This run uses the ASAP7 PDK with modified .lib files. The gates' delay, capacitance and power values were changed, so the results differ from those of the original ASAP7. The other PDK files (.lef, .gds, wire RC) are unchanged.

--- src/rtl/privilege_trap_controller.sv ---
// privilege_trap_controller: sequences user->kernel traps and kernel->user returns, owns the Mode bit
module privilege_trap_controller #(
   parameter int              PC_W         = 16,
   parameter logic [PC_W-1:0] VEC_ADDR     = 'h0010,
   parameter int              FLUSH_CYCLES = 3
) (
   input  logic            clk,
   input  logic            rst,
   input  logic            i_illegal_pc,
   input  logic            i_illegal_mem,
   input  logic [PC_W-1:0] i_pc_fault,
   input  logic [PC_W-1:0] i_pc_mem,
   input  logic            i_syscall,
   input  logic [PC_W-1:0] i_pc_sys,
   input  logic            i_rti,
   input  logic            i_stall,
   output logic            o_mode,
   output logic            o_flush,
   output logic            o_redirect,
   output logic [PC_W-1:0] o_redirect_pc,
   output logic [PC_W-1:0] o_epc,
   output logic [1:0]      o_cause,
   output logic            o_busy
);
   localparam int CW = FLUSH_CYCLES > 1 ? $clog2(FLUSH_CYCLES) : 1;
   typedef enum logic [2:0] {S_KERNEL, S_USER, S_DRAIN, S_VECTOR, S_RETURN} state_t;
   state_t          r_state, w_state;
   logic [CW-1:0]   r_cnt, w_cnt;
   logic [PC_W-1:0] w_epc, w_rpc;
   logic [1:0]      w_cause;
   logic            w_event;
   assign w_event = i_illegal_mem | i_illegal_pc | i_syscall;
   always_comb begin
      w_state = r_state;
      w_cnt   = r_cnt;
      w_epc   = o_epc;
      w_cause = o_cause;
      w_rpc   = o_redirect_pc;
      case (r_state)
         S_USER: if (w_event) begin
            w_state = S_DRAIN;
            w_cnt   = CW'(FLUSH_CYCLES - 1);
            // older instruction (memory stage) wins over the branch, which wins over the syscall
            w_epc   = i_illegal_mem ? i_pc_mem : i_illegal_pc ? i_pc_fault : i_pc_sys + 1'b1;
            w_cause = i_illegal_mem ? 2'b10 : i_illegal_pc ? 2'b01 : 2'b11;
         end
         S_DRAIN: if (r_cnt == '0) begin
            w_state = S_VECTOR;
            w_rpc   = VEC_ADDR;
         end else w_cnt = r_cnt - 1'b1;
         S_VECTOR: w_state = i_stall ? S_VECTOR : S_KERNEL;
         S_KERNEL: if (i_rti) begin
            w_state = S_RETURN;
            w_rpc   = o_epc;
         end
         S_RETURN: if (!i_stall) begin
            w_state = S_USER;
            w_cause = 2'b00;
         end
         default: w_state = S_KERNEL;
      endcase
   end
   // outputs are registered from the next state so they line up with r_state
   always_ff @(posedge clk) begin
      if (rst) begin
         r_state       <= S_KERNEL;
         r_cnt         <= '0;
         o_mode        <= 1'b1;
         o_flush       <= 1'b0;
         o_redirect    <= 1'b0;
         o_redirect_pc <= '0;
         o_epc         <= '0;
         o_cause       <= 2'b00;
         o_busy        <= 1'b0;
      end else begin
         r_state       <= w_state;
         r_cnt         <= w_cnt;
         o_mode        <= w_state != S_USER;
         o_flush       <= w_state == S_DRAIN;
         o_redirect    <= w_state == S_VECTOR || w_state == S_RETURN;
         o_redirect_pc <= w_rpc;
         o_epc         <= w_epc;
         o_cause       <= w_cause;
         o_busy        <= w_state == S_DRAIN || w_state == S_VECTOR || w_state == S_RETURN;
      end
   end
endmodule
--- config.mk ---
export PLATFORM = asap7
export DESIGN_NAME = privilege_trap_controller
export DESIGN_NICKNAME = d
export VERILOG_FILES = /design/src/rtl/privilege_trap_controller.sv
export SDC_FILE = /design/constraint.sdc
export NUM_CORES = 1
export LEC_CHECK = 0
export ABC_AREA = 1
export BC_NLDM_LIB_FILES = /design/modified/asap7sc7p5t_AO_RVT_FF_nldm_211120.lib /design/modified/asap7sc7p5t_INVBUF_RVT_FF_nldm_220122.lib /design/modified/asap7sc7p5t_OA_RVT_FF_nldm_211120.lib /design/modified/asap7sc7p5t_SIMPLE_RVT_FF_nldm_211120.lib /design/modified/asap7sc7p5t_SEQ_RVT_FF_nldm_220123.lib
export BUFFER_PORTS_ARGS = -buffer_cell BUFx3_ASAP7_75t_R
export CELL_PAD_IN_SITES_DETAIL_PLACEMENT = 1
export CELL_PAD_IN_SITES_GLOBAL_PLACEMENT = 2
export CORE_MARGIN = 1
export CORE_UTILIZATION = 34
export CORNER = BC
export CTS_BUF_LIST = BUFx2_ASAP7_75t_R BUFx4_ASAP7_75t_R BUFx8_ASAP7_75t_R
export DETAILED_ROUTE_END_ITERATION = 8
export PLACE_DENSITY_LB_ADDON = 0.3
export SKIP_CTS_REPAIR_TIMING = 1
export SKIP_LAST_GASP = 1
export SYNTH_ARGS = -nofsm -noshare
export SYNTH_HDL_FRONTEND = slang
export SYNTH_SLANG_ARGS = --single-unit
--- constraint.sdc ---
# times in ps, capacitances in fF
create_clock -name clk -period 120 [get_ports clk]
set_input_delay 30 -clock clk [delete_from_list [all_inputs] [get_ports clk]]
set_output_delay 30 -clock clk [all_outputs]
set_load 1 [all_outputs]
--- asap7_excerpts/config.mk ---
# Some lines of asap7/config.mk
# A value set with ?= is a default, which the design's own settings replace.
export DONT_USE_CELLS          = *x1p*_ASAP7* *xp*_ASAP7*
export DONT_USE_CELLS          += SDF* ICG*
export IO_PLACER_H             ?= M4
export IO_PLACER_V             ?= M5
export MIN_ROUTING_LAYER       ?= M2
export MIN_CLK_ROUTING_LAYER   ?= M4
export MAX_ROUTING_LAYER       ?= M7
--- asap7_excerpts/tech.lef ---
# Some lines of asap7/lef/asap7_tech_1x_201209.lef
LAYER M2
  TYPE ROUTING ;
  DIRECTION HORIZONTAL ;
  WIDTH 0.018 ;
  PITCH 0.045 0.036 ;
END M2
LAYER M3
  TYPE ROUTING ;
  DIRECTION VERTICAL ;
  PITCH 0.036 ;
  WIDTH 0.018 ;
END M3
LAYER M4
  TYPE ROUTING ;
  DIRECTION HORIZONTAL ;
  PITCH 0.048 ;
  WIDTH 0.024 ;
END M4
LAYER M5
  TYPE ROUTING ;
  DIRECTION VERTICAL ;
  PITCH 0.048 ;
  WIDTH 0.024 ;
END M5
LAYER M6
  TYPE ROUTING ;
  DIRECTION HORIZONTAL ;
  PITCH 0.064 ;
  WIDTH 0.032 ;
END M6
LAYER M7
  TYPE ROUTING ;
  DIRECTION VERTICAL ;
  PITCH 0.064 ;
  WIDTH 0.032 ;
  TYPE ROUTING ;
  DIRECTION VERTICAL ;
END M7
# Some lines of asap7/lef/asap7sc7p5t_28_R_1x_220121a.lef
SITE asap7sc7p5t
  CLASS CORE ;
  SIZE 0.054 BY 0.270 ;
END asap7sc7p5t
--- asap7_excerpts/setRC.tcl ---
# Some lines of asap7/setRC.tcl
# kohm/um and fF/um, for estimates until the routed wires are extracted.
set_layer_rc -layer M2 -resistance 4.62311E-02 -capacitance 1.84542E-01
set_layer_rc -layer M3 -resistance 3.63251E-02 -capacitance 1.53955E-01
set_layer_rc -layer M4 -resistance 2.03083E-02 -capacitance 1.89434E-01
set_layer_rc -layer M5 -resistance 1.93005E-02 -capacitance 1.71593E-01
set_layer_rc -layer M6 -resistance 1.18619E-02 -capacitance 1.76146E-01
set_layer_rc -layer M7 -resistance 1.25311E-02 -capacitance 1.47030E-01
set_wire_rc -signal -resistance 3.23151E-02 -capacitance 1.73323E-01
set_wire_rc -clock -resistance 5.13971E-02 -capacitance 1.44549E-01
--- asap7_excerpts/modified/cells.lib ---
/* modified .lib (not the original values) */
/* An excerpt, not the whole library; the values are the modified ones that the flow read. It holds,
   for a selection of cell families, the type with the most instances after synthesis (run 1). Some
   cells of the worst setup path after layout (run 1) are included. Some of that path's arcs have
   their delay table, with only the index points near the path's slews and loads. Of an arc's
   conditions, only those that set its delay on the path are kept. The other tables are samples, cut
   to their first index points. Units and nominal conditions, the same in each file, are given once.
   Everything else is left out. */
/* /design/modified/asap7sc7p5t_AO_RVT_FF_nldm_211120.lib (modified) */
library (asap7sc7p5t_AO_RVT_FF_nldm_211120) {
  delay_model : table_lookup;
  capacitive_load_unit (1,ff);
  leakage_power_unit : "1pW";
  time_unit : "1ps";
  voltage_unit : "1V";
  nom_voltage : 0.77;
  lu_table_template (delay_template_7x7_x1) {
    variable_1 : input_net_transition;
    variable_2 : total_output_net_capacitance;
  }
  cell (AO21x1_ASAP7_75t_R) {
    area : 0.08748;
    leakage_power () {
      value : 84.4756;
    }
    pin (Y) {
      direction : output;
      function : "(A1 * A2) + (B)";
    }
    pin (A1) {
      direction : input;
      capacitance : 0.508407;
    }
    pin (A2) {
      direction : input;
      capacitance : 0.520022;
    }
    pin (B) {
      direction : input;
      capacitance : 0.52026;
    }
  }
  cell (AO21x2_ASAP7_75t_R) {
    area : 0.10206;
    pin (Y) {
      direction : output;
      function : "(A1 * A2) + (B)";
      timing () {
        related_pin : "B";
        timing_sense : positive_unate;
        timing_type : combinational;
        when : "(!A1 * A2)";
        cell_fall (delay_template_7x7_x1) {
          index_1 ("5, 10, 20, 40");
          index_2 ("1.44, 2.88, 5.76");
          values ( \
            "16.7242, 19.009, 22.8079", \
            "17.7611, 20.0538, 23.8495", \
            "19.8305, 22.1074, 25.8948", \
            "23.3096, 25.6749, 29.506" \
          );
        }
      }
    }
    pin (A1) {
      direction : input;
      capacitance : 0.508101;
    }
    pin (A2) {
      direction : input;
      capacitance : 0.521158;
    }
    pin (B) {
      direction : input;
      capacitance : 0.521365;
    }
  }
}
/* /design/modified/asap7sc7p5t_INVBUF_RVT_FF_nldm_220122.lib (modified) */
library (asap7sc7p5t_INVBUF_RVT_FF_nldm_211120) {
  lu_table_template (delay_template_7x7_x1) {
    variable_1 : input_net_transition;
    variable_2 : total_output_net_capacitance;
  }
  power_lut_template (power_template_7x7_x1) {
    variable_1 : input_transition_time;
    variable_2 : total_output_net_capacitance;
  }
  cell (BUFx2_ASAP7_75t_R) {
    area : 0.0729;
    leakage_power () {
      value : 74.8016;
    }
    pin (Y) {
      direction : output;
      function : "A";
    }
    pin (A) {
      direction : input;
      capacitance : 0.68668;
    }
  }
  cell (BUFx6f_ASAP7_75t_R) {
    area : 0.1458;
    pin (Y) {
      direction : output;
      function : "A";
      timing () {
        related_pin : "A";
        timing_sense : positive_unate;
        timing_type : combinational;
        cell_fall (delay_template_7x7_x1) {
          index_1 ("5, 10, 20, 40");
          index_2 ("11.52, 23.04");
          values ( \
            "11.7046, 15.2538", \
            "12.9539, 16.4959", \
            "15.1804, 18.7204", \
            "18.561, 22.1774" \
          );
        }
      }
    }
    pin (A) {
      direction : input;
      capacitance : 1.58646;
    }
  }
  cell (INVx1_ASAP7_75t_R) {
    area : 0.04374;
    leakage_power () {
      value : 33.9208;
    }
    pin (Y) {
      direction : output;
      function : "!A";
      timing () {
        related_pin : "A";
        timing_sense : negative_unate;
        timing_type : combinational;
        cell_rise (delay_template_7x7_x1) {
          index_1 ("5, 10, 20");
          index_2 ("0.72, 1.44, 2.88");
          values ( \
            "4.7877, 6.60815, 10.1729", \
            "6.15016, 8.15834, 11.707", \
            "8.0783, 10.7458, 14.9491" \
          );
        }
      }
      internal_power () {
        related_pin : "A";
        rise_power (power_template_7x7_x1) {
          index_1 ("5, 10");
          index_2 ("0.72, 1.44");
          values ( \
            "0.149869, 0.154352", \
            "0.144299, 0.146996" \
          );
        }
      }
    }
    pin (A) {
      direction : input;
      capacitance : 0.656367;
    }
  }
}
/* /design/modified/asap7sc7p5t_OA_RVT_FF_nldm_211120.lib (modified) */
library (asap7sc7p5t_OA_RVT_FF_nldm_211120) {
  lu_table_template (delay_template_7x7_x1) {
    variable_1 : input_net_transition;
    variable_2 : total_output_net_capacitance;
  }
  power_lut_template (power_template_7x7_x1) {
    variable_1 : input_transition_time;
    variable_2 : total_output_net_capacitance;
  }
  cell (OA21x2_ASAP7_75t_R) {
    area : 0.10206;
    pin (Y) {
      direction : output;
      function : "(A1 * B) + (A2 * B)";
      timing () {
        related_pin : "B";
        timing_sense : positive_unate;
        timing_type : combinational;
        when : "(A1 * !A2)";
        cell_fall (delay_template_7x7_x1) {
          index_1 ("20, 40");
          index_2 ("1.44, 2.88, 5.76");
          values ( \
            "9.3015, 10.481, 12.509", \
            "11.7126, 12.9693, 15.0578" \
          );
        }
      }
    }
    pin (A1) {
      direction : input;
      capacitance : 0.667826;
    }
    pin (A2) {
      direction : input;
      capacitance : 0.700369;
    }
    pin (B) {
      direction : input;
      capacitance : 0.687227;
    }
  }
  cell (OAI21x1_ASAP7_75t_R) {
    area : 0.11664;
    leakage_power () {
      value : 97.0691;
    }
    pin (Y) {
      direction : output;
      function : "(!A1 * !A2) + (!B)";
      internal_power () {
        related_pin : "B";
        when : "(!A1 * A2)";
        rise_power (power_template_7x7_x1) {
          index_1 ("5, 10");
          index_2 ("0.72, 1.44");
          values ( \
            "0.546964, 0.55754", \
            "0.534293, 0.540675" \
          );
        }
      }
    }
    pin (A1) {
      direction : input;
      capacitance : 1.33835;
    }
    pin (A2) {
      direction : input;
      capacitance : 1.16523;
    }
    pin (B) {
      direction : input;
      capacitance : 1.4892;
    }
  }
}
/* /design/modified/asap7sc7p5t_SIMPLE_RVT_FF_nldm_211120.lib (modified) */
library (asap7sc7p5t_SIMPLE_RVT_FF_nldm_250407) {
  lu_table_template (delay_template_7x7) {
    variable_1 : input_net_transition;
    variable_2 : total_output_net_capacitance;
  }
  cell (AND2x2_ASAP7_75t_R) {
    area : 0.08748;
    cell_leakage_power : 68.5421;
    leakage_power () {
      value : 68.5421;
    }
    pin (Y) {
      direction : output;
      function : "(A * B)";
      timing () {
        related_pin : "A";
        timing_sense : positive_unate;
        timing_type : combinational;
        cell_rise (delay_template_7x7) {
          index_1 ("5, 10");
          index_2 ("1.44, 2.88, 5.76");
          values ( \
            "12.1676, 14.2511, 17.8451", \
            "12.9798, 15.0613, 18.6505" \
          );
        }
      }
    }
    pin (A) {
      direction : input;
      capacitance : 0.52594;
    }
    pin (B) {
      direction : input;
      capacitance : 0.53662;
    }
  }
  cell (NAND2x1_ASAP7_75t_R) {
    area : 0.08748;
    cell_leakage_power : 110.995;
    leakage_power () {
      value : 110.995;
    }
    pin (Y) {
      direction : output;
      function : "(!A) + (!B)";
    }
    pin (A) {
      direction : input;
      capacitance : 1.15451;
    }
    pin (B) {
      direction : input;
      capacitance : 1.15619;
    }
  }
  cell (NAND3x2_ASAP7_75t_R) {
    area : 0.2916;
    pin (Y) {
      direction : output;
      function : "(!A) + (!B) + (!C)";
      timing () {
        related_pin : "B";
        timing_sense : negative_unate;
        timing_type : combinational;
        cell_rise (delay_template_7x7) {
          index_1 ("20, 40");
          index_2 ("1.44, 2.88, 5.76, 11.52");
          values ( \
            "11.2878, 13.1564, 16.4342, 22.7575", \
            "14.9869, 17.3746, 21.4629, 28.2936" \
          );
        }
      }
    }
    pin (A) {
      direction : input;
      capacitance : 3.09348;
    }
    pin (B) {
      direction : input;
      capacitance : 3.01841;
    }
    pin (C) {
      direction : input;
      capacitance : 2.80051;
    }
  }
  cell (NOR2x1_ASAP7_75t_R) {
    area : 0.08748;
    cell_leakage_power : 40.8269;
    leakage_power () {
      value : 40.8269;
    }
    pin (Y) {
      direction : output;
      function : "(!A * !B)";
    }
    pin (A) {
      direction : input;
      capacitance : 1.23107;
    }
    pin (B) {
      direction : input;
      capacitance : 1.24773;
    }
  }
  cell (NOR2x2_ASAP7_75t_R) {
    area : 0.1458;
    pin (Y) {
      direction : output;
      function : "(!A * !B)";
      timing () {
        related_pin : "B";
        timing_sense : negative_unate;
        timing_type : combinational;
        cell_rise (delay_template_7x7) {
          index_1 ("5, 10");
          index_2 ("1.44, 2.88, 5.76");
          values ( \
            "5.29844, 7.02047, 10.3334", \
            "6.5079, 8.33417, 11.6616" \
          );
        }
      }
    }
    pin (A) {
      direction : input;
      capacitance : 2.38239;
    }
    pin (B) {
      direction : input;
      capacitance : 2.51604;
    }
  }
  cell (OR4x1_ASAP7_75t_R) {
    area : 0.10206;
    cell_leakage_power : 99.7035;
    leakage_power () {
      value : 99.7035;
    }
    pin (Y) {
      direction : output;
      function : "(A) + (B) + (C) + (D)";
      timing () {
        related_pin : "A";
        timing_sense : positive_unate;
        timing_type : combinational;
        cell_rise (delay_template_7x7) {
          index_1 ("5, 10");
          index_2 ("0.72, 1.44, 2.88");
          values ( \
            "6.84699, 8.26071, 10.912", \
            "7.8253, 9.24072, 11.8998" \
          );
        }
      }
    }
    pin (A) {
      direction : input;
      capacitance : 0.584668;
    }
    pin (B) {
      direction : input;
      capacitance : 0.546144;
    }
    pin (C) {
      direction : input;
      capacitance : 0.544977;
    }
    pin (D) {
      direction : input;
      capacitance : 0.561094;
    }
  }
  cell (XNOR2x2_ASAP7_75t_R) {
    area : 0.16038;
    cell_leakage_power : 236.178;
    leakage_power () {
      value : 236.178;
    }
    pin (Y) {
      direction : output;
      function : "(A * B) + (!A * !B)";
      timing () {
        related_pin : "A";
        timing_sense : non_unate;
        timing_type : combinational;
        cell_rise (delay_template_7x7) {
          index_1 ("5, 10, 20");
          index_2 ("1.44, 2.88, 5.76");
          values ( \
            "10.575, 11.7314, 13.8075", \
            "11.1643, 12.3234, 14.3974", \
            "12.1956, 13.3532, 15.4326" \
          );
        }
      }
    }
    pin (A) {
      direction : input;
      capacitance : 1.22293;
    }
    pin (B) {
      direction : input;
      capacitance : 1.1462;
    }
  }
}
/* /design/modified/asap7sc7p5t_SEQ_RVT_FF_nldm_220123.lib (modified) */
library (asap7sc7p5t_SEQ_RVT_FF_nldm_220123) {
  lu_table_template (delay_template_7x7) {
    variable_1 : input_net_transition;
    variable_2 : total_output_net_capacitance;
  }
  power_lut_template (passive_power_template_7x1) {
    variable_1 : input_transition_time;
  }
  cell (DFFHQNx1_ASAP7_75t_R) {
    area : 0.2916;
    leakage_power () {
      value : 129.6;
    }
    pin (QN) {
      direction : output;
      function : "IQN";
      timing () {
        related_pin : "CLK";
        timing_sense : non_unate;
        timing_type : rising_edge;
        cell_fall (delay_template_7x7) {
          index_1 ("10, 20, 40");
          index_2 ("2.88, 5.76, 11.52");
          values ( \
            "21.1166, 25.4575, 32.6913", \
            "22.4444, 26.7867, 34.0354", \
            "24.3652, 28.7074, 35.951" \
          );
        }
      }
    }
    pin (CLK) {
      direction : input;
      capacitance : 0.412388;
      internal_power () {
        when : "(!D * !QN)";
        fall_power (passive_power_template_7x1) {
          index_1 ("5, 10, 20");
          values ( \
            "1.146, 1.13675, 1.12852" \
          );
        }
      }
    }
    pin (D) {
      direction : input;
      capacitance : 0.490866;
    }
    ff (IQN,IQNN) {
      clocked_on : "CLK";
      next_state : "!D";
    }
  }
}
(results with the modified .lib)
Use of the excerpt's cells after synthesis (run 1)
Cells by type
  INVx1: count 62, area 2.712 um^2
  DFFHQNx1: count 43, area 12.539 um^2
  OAI21x1: count 31, area 3.616 um^2
  OA21x2: count 31, area 3.164 um^2
  NAND2x1: count 31, area 2.712 um^2
  NOR2x1: count 24, area 2.100 um^2
  NOR2x2: count 22, area 3.208 um^2
  AO21x1: count 17, area 1.487 um^2
  AND2x2: count 9, area 0.787 um^2
  BUFx2: count 6, area 0.437 um^2
  BUFx6f: count 5, area 0.729 um^2
  XNOR2x2: count 4, area 0.642 um^2
  OR4x1: count 3, area 0.306 um^2
  AO21x2: count 2, area 0.204 um^2
  NAND3x2: count 1, area 0.292 um^2
  types not in the excerpt (22): count 57, area 7.144 um^2
  total: count 348, area 42.078 um^2

Slew, load and delay along the final worst setup path (run 1)
Loads are pin plus wire capacitance. Wire resistance can move a delay away from a plain table lookup.
Launch
  path kind: flip-flop to flip-flop
  clock arrival at the launching flip-flop: 29.8 ps
Arcs
  DFFHQNx1: pins CLK -> QN, edge in and out rise -> fall, wire delay to the input 0.0 ps, input transition 11.7 ps, fanout 4, output load 8.30 fF, arc delay 27.9 ps, arrival at the output 57.7 ps
  NAND3x2: pins B -> Y, edge in and out fall -> rise, wire delay to the input 1.7 ps, input transition 27.2 ps, fanout 4, output load 4.72 fF, arc delay 16.8 ps, arrival at the output 76.2 ps
  NOR2x1: pins B -> Y, edge in and out rise -> fall, wire delay to the input 0.4 ps, input transition 20.9 ps, fanout 2, output load 1.68 fF, arc delay 10.6 ps, arrival at the output 87.1 ps
  AO21x2: pins B -> Y, edge in and out fall -> fall, wire delay to the input 0.3 ps, input transition 13.0 ps, fanout 2, output load 2.51 fF, arc delay 20.0 ps, arrival at the output 107.4 ps
  BUFx6f: pins A -> Y, edge in and out fall -> fall, wire delay to the input 0.2 ps, input transition 10.1 ps, fanout 21, output load 20.72 fF, arc delay 12.3 ps, arrival at the output 119.9 ps
  OA21x2: pins B -> Y, edge in and out fall -> fall, wire delay to the input 7.0 ps, input transition 27.2 ps, fanout 1, output load 2.60 fF, arc delay 11.0 ps, arrival at the output 138.0 ps
  NOR2x2: pins B -> Y, edge in and out fall -> rise, wire delay to the input 0.2 ps, input transition 6.2 ps, fanout 1, output load 0.56 fF, arc delay 4.5 ps, arrival at the output 142.7 ps
At the end point
  arrival: 142.7 ps
  data required time: 146.6 ps
  path slack: 3.9 ps

(results with the modified .lib)
==> flow_summary_export.csv, run 1 <==
group,metric,value,unit
routing,drtIter0Drc,16,
yosys,post_synth.cell_area_avg,0.121,um2
yosys,synthCells,348,
grt,track_usage,6.81,%
clocking,clock_sinks,43,
yosys,synthDistinctLibCells,37,
routing,ant_nets,0,
placement,io_buffers,92,
sta,fmax,8.61,GHz
clocking,clock_latency,30,ps
clocking,cts_made_buffers,5,
sta,maxSlewViolCount,0,
yosys,synth_compound_area_share,28.6,%
worst_setup_path,path_max_fanout,21,
placement,post-place-ws,-0.532,ps
min_path,worstHoldPathType,"in -> reg",
routing,dr.pass1.iters,2,
clocking,clk_pin_slew,13,ps
power_and_ir_drop,power_density,35600,mW/mm2
sta,setup_violations,0,
worst_setup_path,endpoint_kind,"flip-flop",
worst_setup_path,cp.required,147,ps
worst_setup_path,critPathKind,"reg -> reg",
final_layout,area_growth_syn_to_layout,27.8,%
floorplan,start_util,35.2,%
final_layout,drive_gt1_share,48.4,%
yosys,synth-simple-area-share,28.5,%
outcome,status,"finished, final reports clean",
final_layout,multi_input_area,25.0,um2
routing,avgRoutedWirePerCell,1.74,um
routing,drt-total-wl,929,um
floorplan,fp-row-count,40,
worst_setup_path,start_kind,"flip-flop",
clocking,cts-root-buf,"BUFx4",
routing,viasPerCell,5.69,
yosys,seq_area_frac_synth,29.8,%
sta,slew_headroom,87.0,%
floorplan,fp.dieH,13.1,um
yosys,synth_xor_area_share,2.29,%
grt,first_global_vias,3171,
yosys,postSynth.asyncResetShare,0,%
final_layout,antenna_cells,0,
final_layout,layout_common_cells,"BUFx3 (110), INVx1 (63), DFFHQNx1 (43)",
placement,dp_hpwl,819,um
final_layout,fillers,840,
placement,placed_cell_area,53.1,um2
grt,grt_pass1_wl,1550,um
routing,m2_length,429,um
grt,grt.overflow.total,0,
sta,min_period,116,ps
floorplan,core-area,120,um2
yosys,synth_warnings,1,
worst_setup_path,r2r_slack,4,ps
routing,wl_m3,403,um
clocking,htreeDepth,2,
sta,hold_violations,0,
yosys,yosys.area_share.adder,0,%
worst_setup_path,arrival,143,ps
sta,finClkSkew,1.68,ps
sta,layout_setup_ws,3.89,ps
final_layout,final_common_cell,"BUFx3",
clocking,cts_tree,"built",
yosys,synth_comb_area_leader,"compound AO/OA/AOI/OAI gates",
routing,num_vias,3045,
yosys,yosysTopAreaCell,"DFFHQNx1",
sta,fin_crit_sh,96.8,%
grt,grt_max_degree,23,
yosys,synthesis.area,42.1,um2
routing,route.detailed.drc,0,
yosys,yosys-top-cells-area,"DFFHQNx1 (30%), OAI21x1 (8.6%), NOR2x2 (7.6%)",
power_and_ir_drop,leakage,34.4,nW
final_layout,nets,509,
placement,gp_congestion,0.535,
yosys,synth-main-ff-cell,"DFFHQNx1",
final_layout,fin_area,53.8,um2
routing,dr_wl_m4,63,um
yosys,ys_ff_latch,43,
final_layout,seq_area,12.5,um2
floorplan,pin_count,93,
sta,worst_pin_slew,41.6,ps
sta,rsz0062_at_grt,"no",
floorplan,die_area,172,um2
clocking,cts.path.max_buffers,2,
floorplan,die_width,13.1,um
run,max_cap_viol_count,0,
yosys,synthesis.nets,403,
power_and_ir_drop,ir_worst_vdd,12.1,mV
yosys,synth_top_cell_area_share,29.8,%
[critical path, stage by stage (launching register included)]
cell      delay [ps]
DFFHQNx1          28
NAND3x2           17
NOR2x1            11
AO21x2            20
BUFx6f            12
OA21x2            11
NOR2x2             5
[per-layer routing]
layer | part of all wire (%) | GRT usage (%)
M2 | 46 | 16.2
M3 | 43 | 12.3
M4 | 6.8 | 2.67
M5 | 3.6 | 2.21
M6 | 0 | 0
M7 | 0 | 0
[flip-flops by register name, summed over array words and instances, names as in the netlist]
signal	cells
o_cause	2
o_flush	1
o_busy	1
o_mode	1
r_cnt	2
o_epc	16
r_state	3
o_redirect_pc	16
o_redirect	1
[area by class of cell]
class	count	share of cell area [%]
multi-input combinational	224	46.4
sequential	43	23.3
timing repair buffer	114	19.0
inverter	66	5.64
tap	80	4.34
clock buffer	5	0.949
clock inverter	3	0.325
[report_power, final]
| group | switching [W] | total, W | internal [W] | leakage, nW |
|---|---|---|---|---|
| Sequential | 0.0000276 | 0.000999 | 0.000971 | 6.01 |
| Clock | 0.000163 | 0.000289 | 0.000125 | 0.429 |
| Combinational | 0.000291 | 0.000624 | 0.000333 | 28.0 |
| Total | 0.000482 | 0.00191 | 0.00143 | 34.4 |
[path summary, 6_finish.rpt]
kind / startpoint / end / depth (start not counted)
max: r_state[0]$_SDFF_PP0_ / o_redirect_pc[11]$_SDFFE_PP0P_ / 6
min: i_pc_sys[14] / o_epc[14]$_SDFFE_PP0P_ / 4
min reg2reg: o_epc[10]$_SDFFE_PP0P_ / o_redirect_pc[10]$_SDFFE_PP0P_ / 2
max reg2reg: r_state[0]$_SDFF_PP0_ / o_redirect_pc[11]$_SDFFE_PP0P_ / 6
[cell families after synthesis]
| logic type | Yosys count |
|---|---|
| AO/OA/AOI/OAI | 109 |
| XOR/XNOR | 6 |
| buffers and inverters | 81 |
| flip-flops | 43 |
| AND/OR/NAND/NOR | 109 |
[synth_stat cells (2+ instances only)]
cell      instances
AND2x2            9
AND2x4            3
AND3x1            3
AO21x1           17
AO21x2            2
AOI21x1          11
AOI22x1           3
BUFx2             6
BUFx3             3
BUFx6f            5
DFFHQNx1         43
INVx1            62
NAND2x1          31
NAND2x2           4
NAND3x1           2
NOR2x1           24
NOR2x2           22
NOR3x1            2
OA211x2          10
OA21x2           31
OA22x2            2
OAI21x1          31
OR2x2             2
OR4x1             3
XNOR2x2           4
XOR2x2            2
[metrics by stage]
stage	util, %	instances	hold slack [ps]	setup TNS [ps]	power [W]
after floorplan	-	348	23.4	0	0.00146
after global placement	44.4	527	24.4	0	0.00165
after detailed placement	44.4	527	24.4	-0.891	0.00166
after CTS	45.0	535	18.2	0	0.00192
after global routing	45.0	535	18.0	0	0.00196
final	45.0	535	18.5	0	0.00191
(Power assumes the default switching activity.)
==> run 2, diff against run 1 <==
--- a/config.mk
+++ b/config.mk
@@ -11,9 +11,9 @@
 export CELL_PAD_IN_SITES_DETAIL_PLACEMENT = 1
 export CELL_PAD_IN_SITES_GLOBAL_PLACEMENT = 2
 export CORE_MARGIN = 1
-export CORE_UTILIZATION = 34
+export CORE_UTILIZATION = 36
 export CORNER = BC
-export CTS_BUF_LIST = BUFx2_ASAP7_75t_R BUFx4_ASAP7_75t_R BUFx8_ASAP7_75t_R
+export CTS_BUF_LIST = BUFx8_ASAP7_75t_R
 export DETAILED_ROUTE_END_ITERATION = 8
 export PLACE_DENSITY_LB_ADDON = 0.3
 export SKIP_CTS_REPAIR_TIMING = 1
==> constraint.sdc (replaced) <==
# times in ps, capacitances in fF
create_clock -name clk -period 140 [get_ports clk]
set_input_delay 35 -clock clk [delete_from_list [all_inputs] [get_ports clk]]
set_output_delay 35 -clock clk [all_outputs]
set_load 1 [all_outputs]
(results with the modified .lib)
==> run 2 against run 1 <==
Net effect: first-iteration DRC count grew to 2.6 times the previous value; clock power grew 15%; sequential share of layout area grew 0.40 points; largest power group unchanged; core utilization grew 1.7 points; combinational power shrank 17%; worst hold slack gained 3.3 ps; fmax shrank 3.2%; critical path type unchanged; critical endpoint is now o_redirect_pc[12]$_SDFFE_PP0P_; flip-flop and latch count is the same; cell area shrank 1.7%; wire length shrank 2.2%; worst setup slack gained 16 ps.
==> flow_summary_export.csv, run 2 (synthesized netlist as in run 1, its figures left out) <==
group,metric,value,unit
routing,dr.pass1.iters,2,
outcome,status,"finished, final reports clean",
power_and_ir_drop,ir_worst_vdd,13.8,mV
sta,min_period,120,ps
clocking,clock_sinks,43,
grt,track_usage,6.89,%
grt,grt_pass1_wl,1460,um
routing,ant_nets,0,
min_path,worstHoldPathType,"in -> reg",
final_layout,fin_area,52.9,um2
min_path,holdPathStages,3,
worst_setup_path,slowest_delay,25,ps
final_layout,final_common_cell,"BUFx3",
run,max_cap_viol_count,0,
grt,grt_max_degree,32,
worst_setup_path,arrival,141,ps
clocking,cts_tree,"built",
clocking,clock_latency,26,ps
routing,route.detailed.drc,0,
floorplan,fp-row-count,39,
sta,setup_violations,0,
clocking,cts_made_buffers,5,
sta,tns,0,ps
clocking,cts.path.max_buffers,2,
placement,dp_hpwl,769,um
sta,rsz0062_at_grt,"no",
final_layout,layout_common_cells,"BUFx3 (100), INVx1 (65), DFFHQNx1 (43)",
final_layout,drive_gt1_share,46.5,%
worst_setup_path,reg2regPathDepth,7,
placement,io_buffers,92,
grt,first_global_vias,3046,
sta,maxSlewViolCount,0,
floorplan,die_width,12.8,um
clocking,clk_pin_slew,9,ps
worst_setup_path,cp.required,161,ps
power_and_ir_drop,leakage,33.7,nW
final_layout,antenna_cells,0,
final_layout,reg_top3,"o_epc x16, o_redirect_pc x16, r_state x3",
sta,fin_crit_sh,85.7,%
sta,slew_headroom,87.4,%
final_layout,fillers,786,
worst_setup_path,start_kind,"flip-flop",
floorplan,start_util,37.2,%
worst_setup_path,critPathKind,"reg -> reg",
power_and_ir_drop,power_density,32400,mW/mm2
sta,hold_violations,0,
final_layout,area_growth_syn_to_layout,25.6,%
routing,num_vias,3058,
placement,gp_congestion,0.527,
sta,worst_pin_slew,40.2,ps
sta,finClkSkew,1.25,ps
worst_setup_path,path_max_fanout,31,
clocking,cts-root-buf,"BUFx8",
floorplan,die_area,164,um2
placement,placed_cell_area,51.8,um2
final_layout,nets,497,
routing,drtIter0Drc,41,
clocking,htreeDepth,2,
grt,grt.overflow.total,0,
routing,avgRoutedWirePerCell,1.74,um
routing,drt-total-wl,909,um
floorplan,core-area,113,um2
sta,holdWs,21.8,ps
sta,fmax,8.33,GHz
routing,viasPerCell,5.87,
worst_setup_path,endpoint_kind,"flip-flop",
floorplan,pin_count,93,
worst_setup_path,path_cells,"INVx3 > NAND3x2 > NOR2x1 > AO21x2 > BUFx6f > OA21x2 > NOR2x2",
floorplan,fp.dieH,12.8,um
worst_setup_path,cp_slowest_cell,"DFFHQNx1",
## run 2: cell types whose count changed in the layout (fill, tap and decap cells not counted), sizes merged
cell and delta:
BUF -12
## run 2: worst max-delay path: cells and delay by family (launching register included)
kind,cells,cell delay (ps)
and+or+nand+nor,3,26
buffers and inverters,2,22
AOI/OAI and AO/OA,2,31
DFF,1,25
## run 2: area by class of cell
cell class                      count  area, um2  area share [%]
Inverter                           66       3.03            5.74
Multi-Input combinational cell    224       25.0            47.2
Clock buffer                        5      0.875            1.66
Sequential cell                    43       12.5            23.7
Tap cell                           78       2.27            4.30
Timing Repair Buffer              102       9.04            17.1
Clock inverter                      3      0.131           0.248
## run 2: final timing paths
path	from	slack [ps]	end
max	r_state[1]$_SDFF_PP0_	20	o_redirect_pc[12]$_SDFFE_PP0P_
min	i_pc_sys[3]	22	o_epc[3]$_SDFFE_PP0P_
max reg2reg	r_state[1]$_SDFF_PP0_	20	o_redirect_pc[12]$_SDFFE_PP0P_
min reg2reg	o_cause[1]$_SDFFE_PP0P_	24	o_cause[1]$_SDFFE_PP0P_
## run 2: power breakdown
part / leakage (nW) / switching (W) / internal, W
Clock: 0.705 / 0.000138 / 0.000193
Sequential: 6.01 / 0.0000238 / 0.000839
Combinational: 27.0 / 0.000246 / 0.000274
## run 2: routing by layer
metal / track usage [%] / up-vias / wire, um
M7: 0 / - / 0
M6: 0 / 0 / 0
M5: 1.86 / 0 / 27
M4: 3.35 / 35 / 87
M3: 12.3 / 143 / 382
M2: 16.4 / 1589 / 413
M1: - / 1291 / -
## run 2: per-stage QoR
| stage | cells | total power, W | util, % | setup WS, ps |
|---|---|---|---|---|
| 6_report | 521 | 0.00171 | 46.7 | 20.0 |
| 5_1_grt | 521 | 0.00176 | 46.7 | 17.0 |
| 4_1_cts | 521 | 0.00172 | 46.7 | 23.1 |
| 3_5_place_dp | 513 | 0.00140 | 45.8 | 8.03 |
| 3_3_place_gp | 513 | 0.00140 | 45.8 | 8.99 |
| 2_1_floorplan | 348 | 0.00126 | - | 23.7 |
